**src/rtl/skilift_seq.sv**
```systemverilog
// skilift_seq: multi-cycle add / XOR / shift sequencer, one stage per clock.
// Ports: clk, rst_n, in_valid/in_ready/in_data/in_key, out_valid/out_ready/out_data,
// busy, round_idx. Define SKILIFT_ROT_EN to make the shift stage a rotate.
module skilift_seq #(
  parameter int WIDTH  = 64,
  parameter int ROUNDS = 1,
  parameter int SHAMT  = 5,
  parameter logic [WIDTH-1:0] XOR_CONST =
    WIDTH'(64'h4841434B45525321)
) (
  input  logic             clk,
  input  logic             rst_n,
  input  logic             in_valid,
  output logic             in_ready,
  input  logic [WIDTH-1:0] in_data,
  input  logic [WIDTH-1:0] in_key,
  output logic             out_valid,
  input  logic             out_ready,
  output logic [WIDTH-1:0] out_data,
  output logic             busy,
  output logic [7:0]       round_idx
);

  typedef enum logic [2:0] {
    IDLE,
    ADD,
    XOR,
    SHR,
    DONE
  } state_t;

  state_t           state_q, state_d;
  logic [WIDTH-1:0] acc_q, acc_d;
  logic [WIDTH-1:0] key_q, key_d;
  logic [WIDTH-1:0] out_q, out_d;
  logic [7:0]       round_q, round_d;
  logic [WIDTH-1:0] shr_v;

`ifdef SKILIFT_ROT_EN
  assign shr_v = (acc_q >> SHAMT)
               | (acc_q << (WIDTH - SHAMT));
`else
  assign shr_v = acc_q >> SHAMT;
`endif

  always_ff @(posedge clk or negedge rst_n) begin
    if (!rst_n) begin
      state_q <= IDLE;
      acc_q   <= '0;
      key_q   <= '0;
      out_q   <= '0;
      round_q <= '0;
    end else begin
      state_q <= state_d;
      acc_q   <= acc_d;
      key_q   <= key_d;
      out_q   <= out_d;
      round_q <= round_d;
    end
  end

  always_comb begin
    state_d = state_q;
    acc_d   = acc_q;
    key_d   = key_q;
    out_d   = out_q;
    round_d = round_q;
    unique case (state_q)
      IDLE: begin
        if (in_valid) begin
          acc_d   = in_data;
          key_d   = in_key;
          round_d = '0;
          state_d = ADD;
        end
      end
      ADD: begin
        acc_d   = acc_q + key_q;
        state_d = XOR;
      end
      XOR: begin
        acc_d   = acc_q ^ XOR_CONST;
        state_d = SHR;
      end
      SHR: begin
        acc_d = shr_v;
        if (round_q == 8'(ROUNDS - 1)) begin
          out_d   = shr_v;
          state_d = DONE;
        end else begin
          round_d = round_q + 8'd1;
          state_d = ADD;
        end
      end
      DONE: begin
        if (out_ready) state_d = IDLE;
      end
      default: state_d = IDLE;
    endcase
  end

  assign in_ready  = (state_q == IDLE);
  assign out_valid = (state_q == DONE);
  assign busy      = (state_q != IDLE);
  assign out_data  = out_q;
  assign round_idx = round_q;

endmodule

```
**config.mk**
```make
export PLATFORM = ihp-sg13g2
export DESIGN_NAME = skilift_seq
export DESIGN_NICKNAME = d
export VERILOG_FILES = /design/src/rtl/skilift_seq.sv
export SDC_FILE = /design/constraint.sdc
export NUM_CORES = 1
export LEC_CHECK = 0
export BUFFER_PORTS_ARGS = -buffer_cell sg13g2_buf_1
export CORE_MARGIN = 24
export CORE_UTILIZATION = 46
export DETAILED_ROUTE_END_ITERATION = 10
export PLACE_DENSITY = 0.67
export SLEW_MARGIN = 20
export SYNTH_ARGS = -nofsm -noshare
export SYNTH_HDL_FRONTEND = slang
export SYNTH_SLANG_ARGS = --single-unit
```
**constraint.sdc**
```tcl
create_clock -name clk -period 3.2 [get_ports clk]
set_input_delay 0.32 -clock clk [delete_from_list [all_inputs] [get_ports clk]]
set_output_delay 0.32 -clock clk [all_outputs]
set_load 0.01 [all_outputs]
```
==> results.txt, run 1 <==
Tracing the worst setup path back leads to its startpoint at key_q[0]$_DFFE_PN0P_. Routability-driven placement finished with a final weighted congestion of 0.526. The max-slew headroom at the worst pin came out at 83.4%. 207 I/O pins were placed.

The count of buffering cells on the critical path with inverters included is 0, and the delay of the slowest cell on the worst path is 0.37 ns. The fraction of layout instances using a drive strength above 1 works out to 3.47%. In the routed layout, each cell is associated on average with a via count of 6.70.

The initial utilization of the core area, before any placement, comes to 47.0%. Setup slack closes at 0.311 ns. The cell with the largest stage delay on the worst path was sg13g2_a221oi_1. The worst setup path is of the register to register kind.

The run finished, with violations left. The endpoint class of the critical path was a register. The hold violation total from the final report came out at 0. The first global-routing pass estimated 87800 um of wire. At the worst endpoint, the arrival time is 3.13 ns. The number of antenna diodes in the final layout is 0.

Once the clock tree was built, the setup fixing pass inserted 0 buffers. The clock sink count came out at 198. The run gives 0 as the number of failing setup endpoints in the final timing report. The startpoint identified for the worst hold timing path is out_ready.

The run gives 1790 um as the Metal4 wirelength from detailed routing. The logs give 24700 um2 for the netlist area before placement and 33 for the number of library cell types mapped by synthesis. Compared with the post-synthesis result, the final layout area differs by 8.90%. The logs give 0 for the number of max-slew violations in the final report and 9.68% for the aggregate global-route resource usage. The detailed-route wire length was 58600 um; the number of DRC markers in iteration 0 was 703. The top cell type by area accounts for 39.3% of the synthesized area.

The clock reaches the later pin of the worst-skew pair after 0.38 ns. The cell family contributing the most delay on the critical path is compound AO/OA/AOI/OAI gates. The count of synthesis-stage warnings from yosys was 1. The final critical path takes up 90.3% of the cycle. Counting flops and latches in the post-synthesis netlist gives 198.

The detail route stage leaves a number of antenna-violating nets equal to 0. A synthesized cell averages 14.8 um2. Summed over all instances, the cell type with the most area after synthesis is sg13g2_dfrbpq_1. Derived from the worst setup path, the maximum achievable clock frequency is 346 MHz. The number of hold buffers added after CTS was 0.

Most used cell along the critical path: sg13g2_a221oi_1. The tools report the root buffer cell as sg13g2_buf_8. The CTS H-tree depth is 5, and the length of routed wiring on Metal2 is 28800 um.

The core footprint was 52500 um2; the clock slew seen by the registers of the worst setup and hold paths was 0.03 ns. The path category of the worst min-delay check was input pin to register. The count of vias placed by the detailed router was 12361; the minimum clock period after layout was 2.89 ns. Sequential cells were found to cover 39.3% of the synthesized design area. Adding up every negative setup slack in the final design gives 0 ns. The run gives 3.44 ns as the data required time of the worst path. For the setup skew after layout, the log shows 0.0117 ns.

After synthesis, the most frequently instantiated cells are 198 x sg13g2_dfrbpq_1, 179 x sg13g2_buf_1, 171 x sg13g2_o21ai_1. After detailed routing, the Metal3 layer carries 28000 um of wire. The via count of the first global-routing pass is 12440, and the number of rows created at floorplan is 60. TritonCTS built the clock tree. Walking the worst path, the cells encountered are a21o_1 -> a221oi_1 -> a21oi_1 -> a221oi_1 -> a21oi_2 -> a221oi_1 -> and4_1 -> o21ai_1 -> a221oi_1 -> a21oi_1 -> o21ai_1 -> mux2_1 -> a221oi_1.

The worst register-to-register path begins at key_q[0]$_DFFE_PN0P_. For the max-fanout violation count, the log shows 1. The checks that failed: max-fanout violations. The die is 280 um tall. The net count reported at finish is 1973, and the number of tapcells is 0. The total grt overflow came out at 0. The leading cell type by number of instances after synthesis is sg13g2_dfrbpq_1.

Actual transition at the worst max-transition pin: 0.415 ns. Sort of element at the start of the critical path: a register. The run gives 0 as the count of max-cap constraint violations. For the number of inserted filler cells in the final layout, the log shows 3029.

Entering global routing, the biggest net connects 17 pins. The dominant synthesized flop cell was sg13g2_dfrbpq_1. Prior to clock tree synthesis, the placed netlist has a worst setup slack of 0.343 ns. The number of port buffers came out at 201. The largest driver fanout on the critical path is 6, and the average wire length per cell after detail routing is 31.8 um.

By area the synthesized netlist is led by sg13g2_dfrbpq_1 39%, sg13g2_mux2_1 8.3%, sg13g2_o21ai_1 6.3%, sg13g2_buf_1 5.3%, sg13g2_a21oi_1 4.3%. The count of TritonRoute iterations in the first routing pass is 5, and the total clock buffers created by CTS is 49. The clock passes through at most 3 buffers.

The die covers 78200 um2. The x dimension of the die was 280 um; the count of unresolved DRC violations after routing was 0. The placed wire-length estimate was 46300 um; the total of cells resized after clock tree synthesis was 0. Initial antenna violation count: 0. Counting every instance in the synthesized netlist gives 1662.

Setup repair after global routing left no endpoint under its margin.
## layout make-up
cell class / instances / area [um2] / share of cell area [%]
Clock buffer: 49 / 1500 / 5.60
Clock inverter: 6 / 32.7 / 0.122
Inverter: 55 / 299 / 1.11
Multi-Input combinational cell: 1171 / 12700 / 47.2
Sequential cell: 198 / 9700 / 36.1
Tie cell: 5 / 36.3 / 0.135
Timing Repair Buffer: 361 / 2630 / 9.78
## registers in the layout, indices dropped and copies added (netlist names)
register / count
key_q: 64
state_q: 3
acc_q: 64
round_idx: 8
out_data: 59
## per-stage QoR
| step | std cells | util (%) | hold WS, ns | cell area (um2) |
|---|---|---|---|---|
| after floorplan | 1666 | - | 0.288 | 24700 |
| after global placement | 1790 | 48.3 | 0.271 | 25300 |
| after detailed placement | 1790 | 48.3 | 0.278 | 25300 |
| after CTS | 1845 | 51.2 | 0.0809 | 26900 |
| after global routing | 1845 | 51.2 | 0.0868 | 26900 |
| final | 1845 | 51.2 | 0.102 | 26900 |
## layout by cell type (no fill, tap or decap), types with 3 or more instances in the layout
cell             synthesis  routed
sg13g2_a21o_1           45      45
sg13g2_a21oi_1         116     116
sg13g2_a21oi_2           3       3
sg13g2_a221oi_1         52      52
sg13g2_a22oi_1          50      50
sg13g2_and2_1           40      40
sg13g2_and3_1           11      11
sg13g2_and4_1            5       5
sg13g2_buf_1           179     356
sg13g2_buf_16            0      16
sg13g2_buf_2            33       5
sg13g2_buf_8             4      33
sg13g2_dfrbpq_1        198     198
sg13g2_inv_1            55      61
sg13g2_mux2_1          113     113
sg13g2_nand2_1         107     107
sg13g2_nand2b_1         43      43
sg13g2_nand3_1          44      44
sg13g2_nand3b_1         25      25
sg13g2_nand4_1          13      13
sg13g2_nor2_1          111     111
sg13g2_nor2b_1          10      10
sg13g2_nor3_1           50      50
sg13g2_nor4_1            9       9
sg13g2_nor4_2            6       6
sg13g2_o21ai_1         171     171
sg13g2_or2_1            33      33
sg13g2_or3_1            14      14
sg13g2_or4_1             4       4
sg13g2_tielo             1       5
sg13g2_xnor2_1          49      49
sg13g2_xor2_1           46      46
## kinds of logic (layout without fill, tap and decap cells)
kind of cell / count (synthesis) / in the layout / share of synthesized area [%]
AOI/OAI and AO/OA: 437 / 437 / 18.3
xor gates and xnor gates: 95 / 95 / 5.59
buffers and inverters: 292 / 471 / 9.31
DFF: 198 / 198 / 39.3
muxes: 113 / 113 / 8.31
other: 1 / 5 / 0.0294
and+or+nand+nor: 526 / 526 / 19.1
## worst register-to-register path: cells and delay by family, from the launching register on
| family | cells | stage delay [ns] |
|---|---|---|
| compound gates | 11 | 2.03 |
| mux | 1 | 0.18 |
| flops | 1 | 0.22 |
| simple gates | 1 | 0.35 |
## per-layer routing
| layer | part of all wire [%] | vias to the layer above | global-route usage, % |
|---|---|---|---|
| Metal2 | 49 | 5792 | 22.5 |
| Metal3 | 48 | 340 | 16.7 |
| Metal5 | 0.067 | - | 0 |
| Metal1 | - | 6222 | - |
| Metal4 | 3.1 | 7 | 0 |
## worst paths after layout
kind                                                  to  slack [ns]  cells past startpoint
worst max-delay path               acc_q[61]$_DFFE_PN0P_        0.31                     13
worst min-delay path              state_q[2]$_DFFE_PN0P_        0.10                      2
worst max register to register     acc_q[61]$_DFFE_PN0P_        0.31                     13
worst min register to register  out_data[36]$_DFFE_PN0P_        0.28                      2
max in group asynchronous          key_q[25]$_DFFE_PN0P_        2.00                      4
min in group asynchronous          acc_q[56]$_DFFE_PN0P_        0.41                      1
Power of run 1 is not shown: default switching activity piles up to over one toggle a cycle in this logic, so the estimate is an artifact.
==> inputs of run 2 (changes only) <==
--- a/config.mk
+++ b/config.mk
@@ -10,4 +10,5 @@
 export CORE_UTILIZATION = 46
 export DETAILED_ROUTE_END_ITERATION = 10
+export HOLD_SLACK_MARGIN = 0.02
 export PLACE_DENSITY = 0.67
 export SLEW_MARGIN = 20
==> constraint.sdc (replaced) <==
create_clock -name clk -period 3.2 [get_ports clk]
set_input_delay 0.48 -clock clk [delete_from_list [all_inputs] [get_ports clk]]
set_output_delay 0.48 -clock clk [all_outputs]
set_load 0.01 [all_outputs]
==> run 2 against run 1 <==
  * Cell count is 0.16% higher
  * Non-clock buffer count increased by 3
  * Register-to-register slack gained 0.08 ns
  * Routed wire length increased by 0.51%
  * Die area unchanged
  * Critical path type unchanged
  * Critical endpoint unchanged
  * Critical path depth unchanged
  * Worst setup slack improved by 0.078 ns
  * Utilization barely moved
  * First-iteration DRC count increased by 0.43%
  * Design area is essentially flat
  * The flow still finishes with violations (max-fanout violations)
  * Clock skew fell by 0.0031 ns
==> results.txt, run 2 (same netlist as run 1, synthesis figures left out) <==
The die outline area was 78200 um2. Sort of element at the start of the critical path: a register. Clock skew on the completed layout was measured at 0.00864 ns.

The routed layout has 12376 vias. The worst setup path is captured at a register. Most frequent standard cell in the layout excluding fill and tap cells: sg13g2_buf_1. For the worst flop-to-flop path, the logic depth is 13. Dividing the detail-routed wire length by the instance count gives 31.9 um. The critical path ends at acc_q[61]$_DFFE_PN0P_. The path category of the worst min-delay check is input pin to register.

The count of unresolved DRC violations after routing is 0. The length of routed wiring on Metal2 was 29100 um; the hold buffer count at cts was 0. The pre-antenna-repair detailed-routing pass consisted of 5 iterations. The area growth from synthesis to layout works out to 8.97%. Delay of the slowest cell on the worst path: 0.35 ns.

The library cells used most frequently in the layout, excluding fill and tap cells, are 362 x sg13g2_buf_1, 198 x sg13g2_dfrbpq_1, 171 x sg13g2_o21ai_1, 116 x sg13g2_a21oi_1, 113 x sg13g2_mux2_1. The first global-routing pass estimated 88200 um of wire. The worst setup path startpoint was key_q[0]$_DFFE_PN0P_. The post-CTS setup buffer count was 0; the minimum clock period after layout was 2.81 ns. The number of nets still failing antenna checks after routing is 0.

The tree is rooted in a sg13g2_buf_8. Kind of critical path: register to register. The largest net degree at the start of global routing was 17; the count of antenna diodes in the layout was 0. The max-slew headroom at the worst pin is 84.1%, and the highest achievable clock rate is 356 MHz. The total of cells resized after clock tree synthesis was 0. The flow inserted 0 tap cells. Data on the critical path arrives at its endpoint at 3.04 ns. The region available for standard cell placement spans 52500 um2. Hold violation total from the final report: 0. The initial core utilization is 47.0%. The clock passes through at most 3 buffers. The number of port buffers works out to 201. For the total grt overflow, the log shows 0.

The cell with the largest stage delay on the worst path is sg13g2_a221oi_1. The floorplan has 60 rows. Setup violations remaining at the end of the flow were counted as 0. The via density per instance came out at 6.70. On the critical path the largest part of the delay comes from compound AO/OA/AOI/OAI gates.

The non-filler instance count after layout came out at 1848. The final reports fail on max-fanout violations. The run finished, with violations left. Setup repair after global routing left no endpoint under its margin. The clock slew seen by the registers of the worst setup and hold paths is 0.03 ns, and the detailed-route wire length is 58900 um.

The routability congestion estimate was 0.521; the initial antenna violation count was 0. For the number of DRC markers in iteration 0, the log shows 706. The floorplan step set the die height to 280 um. The actual transition at the worst max-transition pin is 0.399 ns. Placed cell area: 25400 um2.

The instance count on the critical path is 13, and the Metal3 layer wire length in the routed design is 27600 um. The count of buffering cells on the critical path with inverters included is 0. The endpoint of the lowest-slack register-to-register path was acc_q[61]$_DFFE_PN0P_.

Once detailed placement completed, the half-perimeter wirelength came to 46900 um. Along the worst path, the maximum fanout reaches 6. The signal on the critical path passes through a21o_1 -> a221oi_1 -> a21oi_1 -> a221oi_1 -> a21oi_2 -> a221oi_1 -> and4_1 -> o21ai_1 -> a221oi_1 -> a21oi_1 -> o21ai_1 -> mux2_1 -> a221oi_1.

Max-cap violations in this run came to 0. For this design the top-level I/O count stands at 207. For the number of max-slew violations in the final report, the log shows 0. The max-fanout violation count was 1. From left edge to right edge, the die measures 280 um.

The logs give 0.38 ns for the clock latency of the later-clocked register in the worst-skew pair and 0.39 ns for the slack of the worst reg-to-reg path. The net count reported at finish is 1976. The worst hold path was traced through 2 stages. The via count of the first global-routing pass was 12458. The most used cell along the critical path is sg13g2_a221oi_1. Post-route fraction of the period consumed by the critical path: 87.8%. The fraction of layout instances using a drive strength above 1 came out at 3.30%. The tools report the total clock buffers created by CTS as 49.

The startpoint identified for the worst register-to-register timing path is key_q[0]$_DFFE_PN0P_. The H-tree was split into 5 levels. The clock sink count was 198; the final instance area was 26900 um2. TritonCTS built the clock tree. The run gives 1793 as the placed instance count.

The routed design uses 2180 um of Metal4 wire. The final setup TNS was 0 ns. STA puts the critical path data required time at 3.43 ns. The aggregate global-route resource usage is 9.68%.
run 2: cell types whose count changed in the layout (fill, tap and decap cells not counted), sizes merged:
cell and delta:
buf +3
run 2: layout make-up:
cell class,count,area [um2]
clock buffer,49,1500
clock inverter,6,32.7
fill,3027,25600
inverter,55,299
multi-input combinational,1171,12700
sequential,198,9700
tie,5,36.3
timing repair buffer,364,2650
run 2: worst min-delay path by stage:
stage | endpoint | start | slack (ns)
2_1_floorplan | out_data[13]$_DFFE_PN0P_ | out_data[13]$_DFFE_PN0P_ | 0.29
3_3_place_gp | out_data[7]$_DFFE_PN0P_ | out_data[7]$_DFFE_PN0P_ | 0.27
3_5_place_dp | out_data[8]$_DFFE_PN0P_ | out_data[8]$_DFFE_PN0P_ | 0.28
4_1_cts | key_q[15]$_DFFE_PN0P_ | in_key[15] | 0.25
5_1_grt | key_q[14]$_DFFE_PN0P_ | in_key[14] | 0.25
6_report | state_q[2]$_DFFE_PN0P_ | out_ready | 0.28
run 2: metal layers:
metal	share of wire, %	track usage (%)	vias up
Metal4	3.7	0.154	8
Metal3	47	16.3	356
Metal2	49	22.9	5780
Metal1	-	-	6232
Metal5	0.11	0	-
run 2: metrics by stage:
step	worst slack [ns]	hold slack, ns	utilization [%]
global route	0.117	0.245	51.2
floorplan	0.768	0.288	-
detailed placement	0.371	0.277	48.3
finish	0.389	0.282	51.2
global placement	0.412	0.272	48.3
CTS	0.362	0.246	51.2
Power of run 2 is left out for the same reason.
==> inputs of run 3 (changes only) <==
- CORE_UTILIZATION: 46 -> 59
- PLACE_DENSITY: 0.67 -> 0.83
- RECOVER_POWER: default -> 100
==> run 3 against run 2 <==
  * The flow still finishes with violations (max-fanout violations)
  * Register-to-register slack got worse by 0.096 ns
  * Fmax decreased by 3.3%
  * Critical path depth unchanged
  * Cell count unchanged
  * Global-route usage increased by 2.2 points
  * Die area decreased by 18%
  * Count of clock-buffer cells in the layout unchanged
  * Via count increased by 4.0%
  * Hold slack got worse by 0.036 ns
  * Utilization increased by 14 points
  * Largest cell class unchanged
  * Highest routed layer unchanged
==> results.txt, run 3 (same netlist as run 1, synthesis figures left out) <==
The run finished, with violations left. The final reports fail on max-fanout violations. In this run the tool buffered the top-level ports with 201 buffer cells. The floorplan step defined a die boundary enclosing 63800 um2. Of the available clock period, the critical path in the final layout requires 90.9%. The length in cells of the worst reg-to-reg path is 13, and the number of DRC markers in iteration 0 is 944.

The run gives 82.9% as the max-slew headroom at the worst pin. Number of max-slew violations in the final report: 0. Relative to the synthesized area, the layout overhead comes to 8.90%. For the placed instance count, the log shows 1793. The I/O pin total came out at 207.

TritonCTS created 49 clock buffers. Dividing the detail-routed wire length by the instance count gives 31.7 um. The x dimension of the die was 253 um. The tools report the aggregate global-route resource usage as 11.8%. In this run the register-to-register setup slack is 0.29 ns. For the clock sink count, the log shows 198. By instance count, the cell type seen most on the critical path is sg13g2_a221oi_1.

The sort of element at the start of the critical path is a register. The worst setup path is captured at a register. After the flow finishes, the layout carries non-filler instances totaling 1848.

The final setup TNS was 0 ns; the number of nets still failing antenna checks after routing was 0. STA puts the critical path data required time at 3.43 ns. Entering global routing, the biggest net connects 17 pins. In the layout the commonest cells are 362 x sg13g2_buf_1, 198 x sg13g2_dfrbpq_1, 171 x sg13g2_o21ai_1, 117 x sg13g2_a21oi_1, 113 x sg13g2_mux2_1. Data arrives at the worst endpoint at 3.14 ns. Counting instances, the worst hold path has a depth of 2. The core footprint was 41000 um2. Cells with a size suffix above 1 make up 3.19% of the layout. For the combined flip-flop and latch cell area, the log shows 9700 um2.

The largest driver fanout on the critical path works out to 6. Detailed placement finished with a half-perimeter wire length of 46000 um. The kind of cell with the highest combined delay on the critical path is compound AO/OA/AOI/OAI gates. The end of the worst hold path is state_q[2]$_DFFE_PN0P_.

The net count reported at finish is 1976. TritonCTS built the clock tree. The number of failing setup endpoints in the final timing report came out at 0. The kind of critical path is register to register. The global-route wire length before repair was 89500 um; the clock slew seen by the registers of the worst setup and hold paths was 0.03 ns. In this run, post-CTS hold repair placed 0 buffers.

Leaving out fill and tap cells, the most frequent cell in the layout is sg13g2_buf_1. The post-CTS setup buffer count was 0; the count of unresolved DRC violations after routing was 0. The tools report the initial antenna violation count as 0.

After detailed routing, the total wire length is 58600 um. The tools report the count of TritonRoute iterations in the first routing pass as 5. The tools report the hold violation total from the final report as 0.

The endpoint of the lowest-slack register-to-register path is acc_q[61]$_DFFE_PN0P_. The signal on the critical path passes through a21o_1 -> a221oi_1 -> a21oi_1 -> a221oi_1 -> a21oi_2 -> a221oi_1 -> and4_1 -> o21ai_1 -> a221oi_1 -> a21oi_1 -> o21ai_1 -> mux2_1 -> a221oi_1. Setup repair after global routing left no endpoint under its margin.

Across all layers, the routed design uses 12868 vias. The count of antenna diodes in the layout came out at 0. The clock passes through at most 3 buffers. Max-fanout violation count: 1. Count of buffering cells on the critical path with inverters included: 0. In this design, the stage delay of the slowest critical-path cell is 0.37 ns. The run gives 0.292 ns as the final critical-path setup slack. The path category of the worst min-delay check was input pin to register.

CTS built an H-tree with a depth of 5. The tools report the total area of multi-input combinational cells as 12700 um2. The worst path in the final design needs a cycle of 2.91 ns, including I/O delays and setup. The largest individual stage delay along the critical path comes from the cell sg13g2_a221oi_1. The number of tapcells is 0, and the setup skew after layout is 0.0284 ns. The total of cells resized after clock tree synthesis is 0. Via count of the first global-routing pass: 12592.

The cell sitting at the root of the clock tree is a sg13g2_buf_8. Using the TritonRoute via totals, the vias-per-cell ratio works out to 6.96. The number of rows created at floorplan was 53; the actual transition at the worst max-transition pin was 0.429 ns. Startpoint of the lowest-slack hold path: out_ready. For the initial core utilization, the log shows 60.2%. The startpoint identified for the worst register-to-register timing path is key_q[0]$_DFFE_PN0P_. For the post-place setup slack, the log shows 0.336 ns. The count of max-cap constraint violations was 0; the die extent in y was 253 um. Fill cells in the final layout number 1992. The routability congestion estimate was 0.545.

Timing would allow up to 344 MHz. For the worst-skew pair, the clock arrives at the later sink with an insertion delay of 0.39 ns. The total grt overflow is 0.
-- run 3: stage by stage --
step | hold slack, ns | util, % | instance area, um2
after CTS | 0.220 | 65.7 | 26900
after global placement | 0.271 | 61.9 | 25400
after detailed placement | 0.275 | 61.9 | 25400
after floorplan | 0.288 | - | 24700
final | 0.246 | 65.6 | 26900
after global routing | 0.212 | 65.6 | 26900
-- run 3: how the worst max path moves through the flow --
stage / from / to / slack (ns) / cells past startpoint
5_1_grt: key_q[0]$_DFFE_PN0P_ / acc_q[61]$_DFFE_PN0P_ / 0.03 / 13
2_1_floorplan: key_q[0]$_DFFE_PN0P_ / acc_q[61]$_DFFE_PN0P_ / 0.77 / 17
3_5_place_dp: key_q[0]$_DFFE_PN0P_ / acc_q[61]$_DFFE_PN0P_ / 0.34 / 13
3_3_place_gp: key_q[0]$_DFFE_PN0P_ / acc_q[61]$_DFFE_PN0P_ / 0.42 / 13
6_report: key_q[0]$_DFFE_PN0P_ / acc_q[61]$_DFFE_PN0P_ / 0.29 / 13
4_1_cts: key_q[0]$_DFFE_PN0P_ / acc_q[61]$_DFFE_PN0P_ / 0.29 / 13
-- run 3: final cells by class --
| cell class | instances | share of cell area, % |
|---|---|---|
| Sequential cell | 198 | 36.1 |
| Inverter | 55 | 1.11 |
| Clock buffer | 49 | 5.60 |
| Multi-Input combinational cell | 1171 | 47.1 |
| Tie cell | 5 | 0.135 |
| Clock inverter | 6 | 0.122 |
| Timing Repair Buffer | 364 | 9.84 |
-- run 3: worst reg2reg max path, delay by kind of cell (launching register included) --
kind / cells / stage delay (ns)
AO/OA/AOI/OAI: 11 / 2.01
AND/OR/NAND/NOR: 1 / 0.34
flip-flops: 1 / 0.22
multiplexers: 1 / 0.18
-- run 3: metal layers --
metal   track usage [%]  up-vias  share of wire (%)  wire [um]
Metal2             29.4     5969                 48      28300
Metal1                -     6228                  -          -
Metal3             18.6      659                 45      26300
Metal4            0.512       12                6.7       3940
Metal5                0        -               0.21        124
Power of run 3 is left out for the same reason.
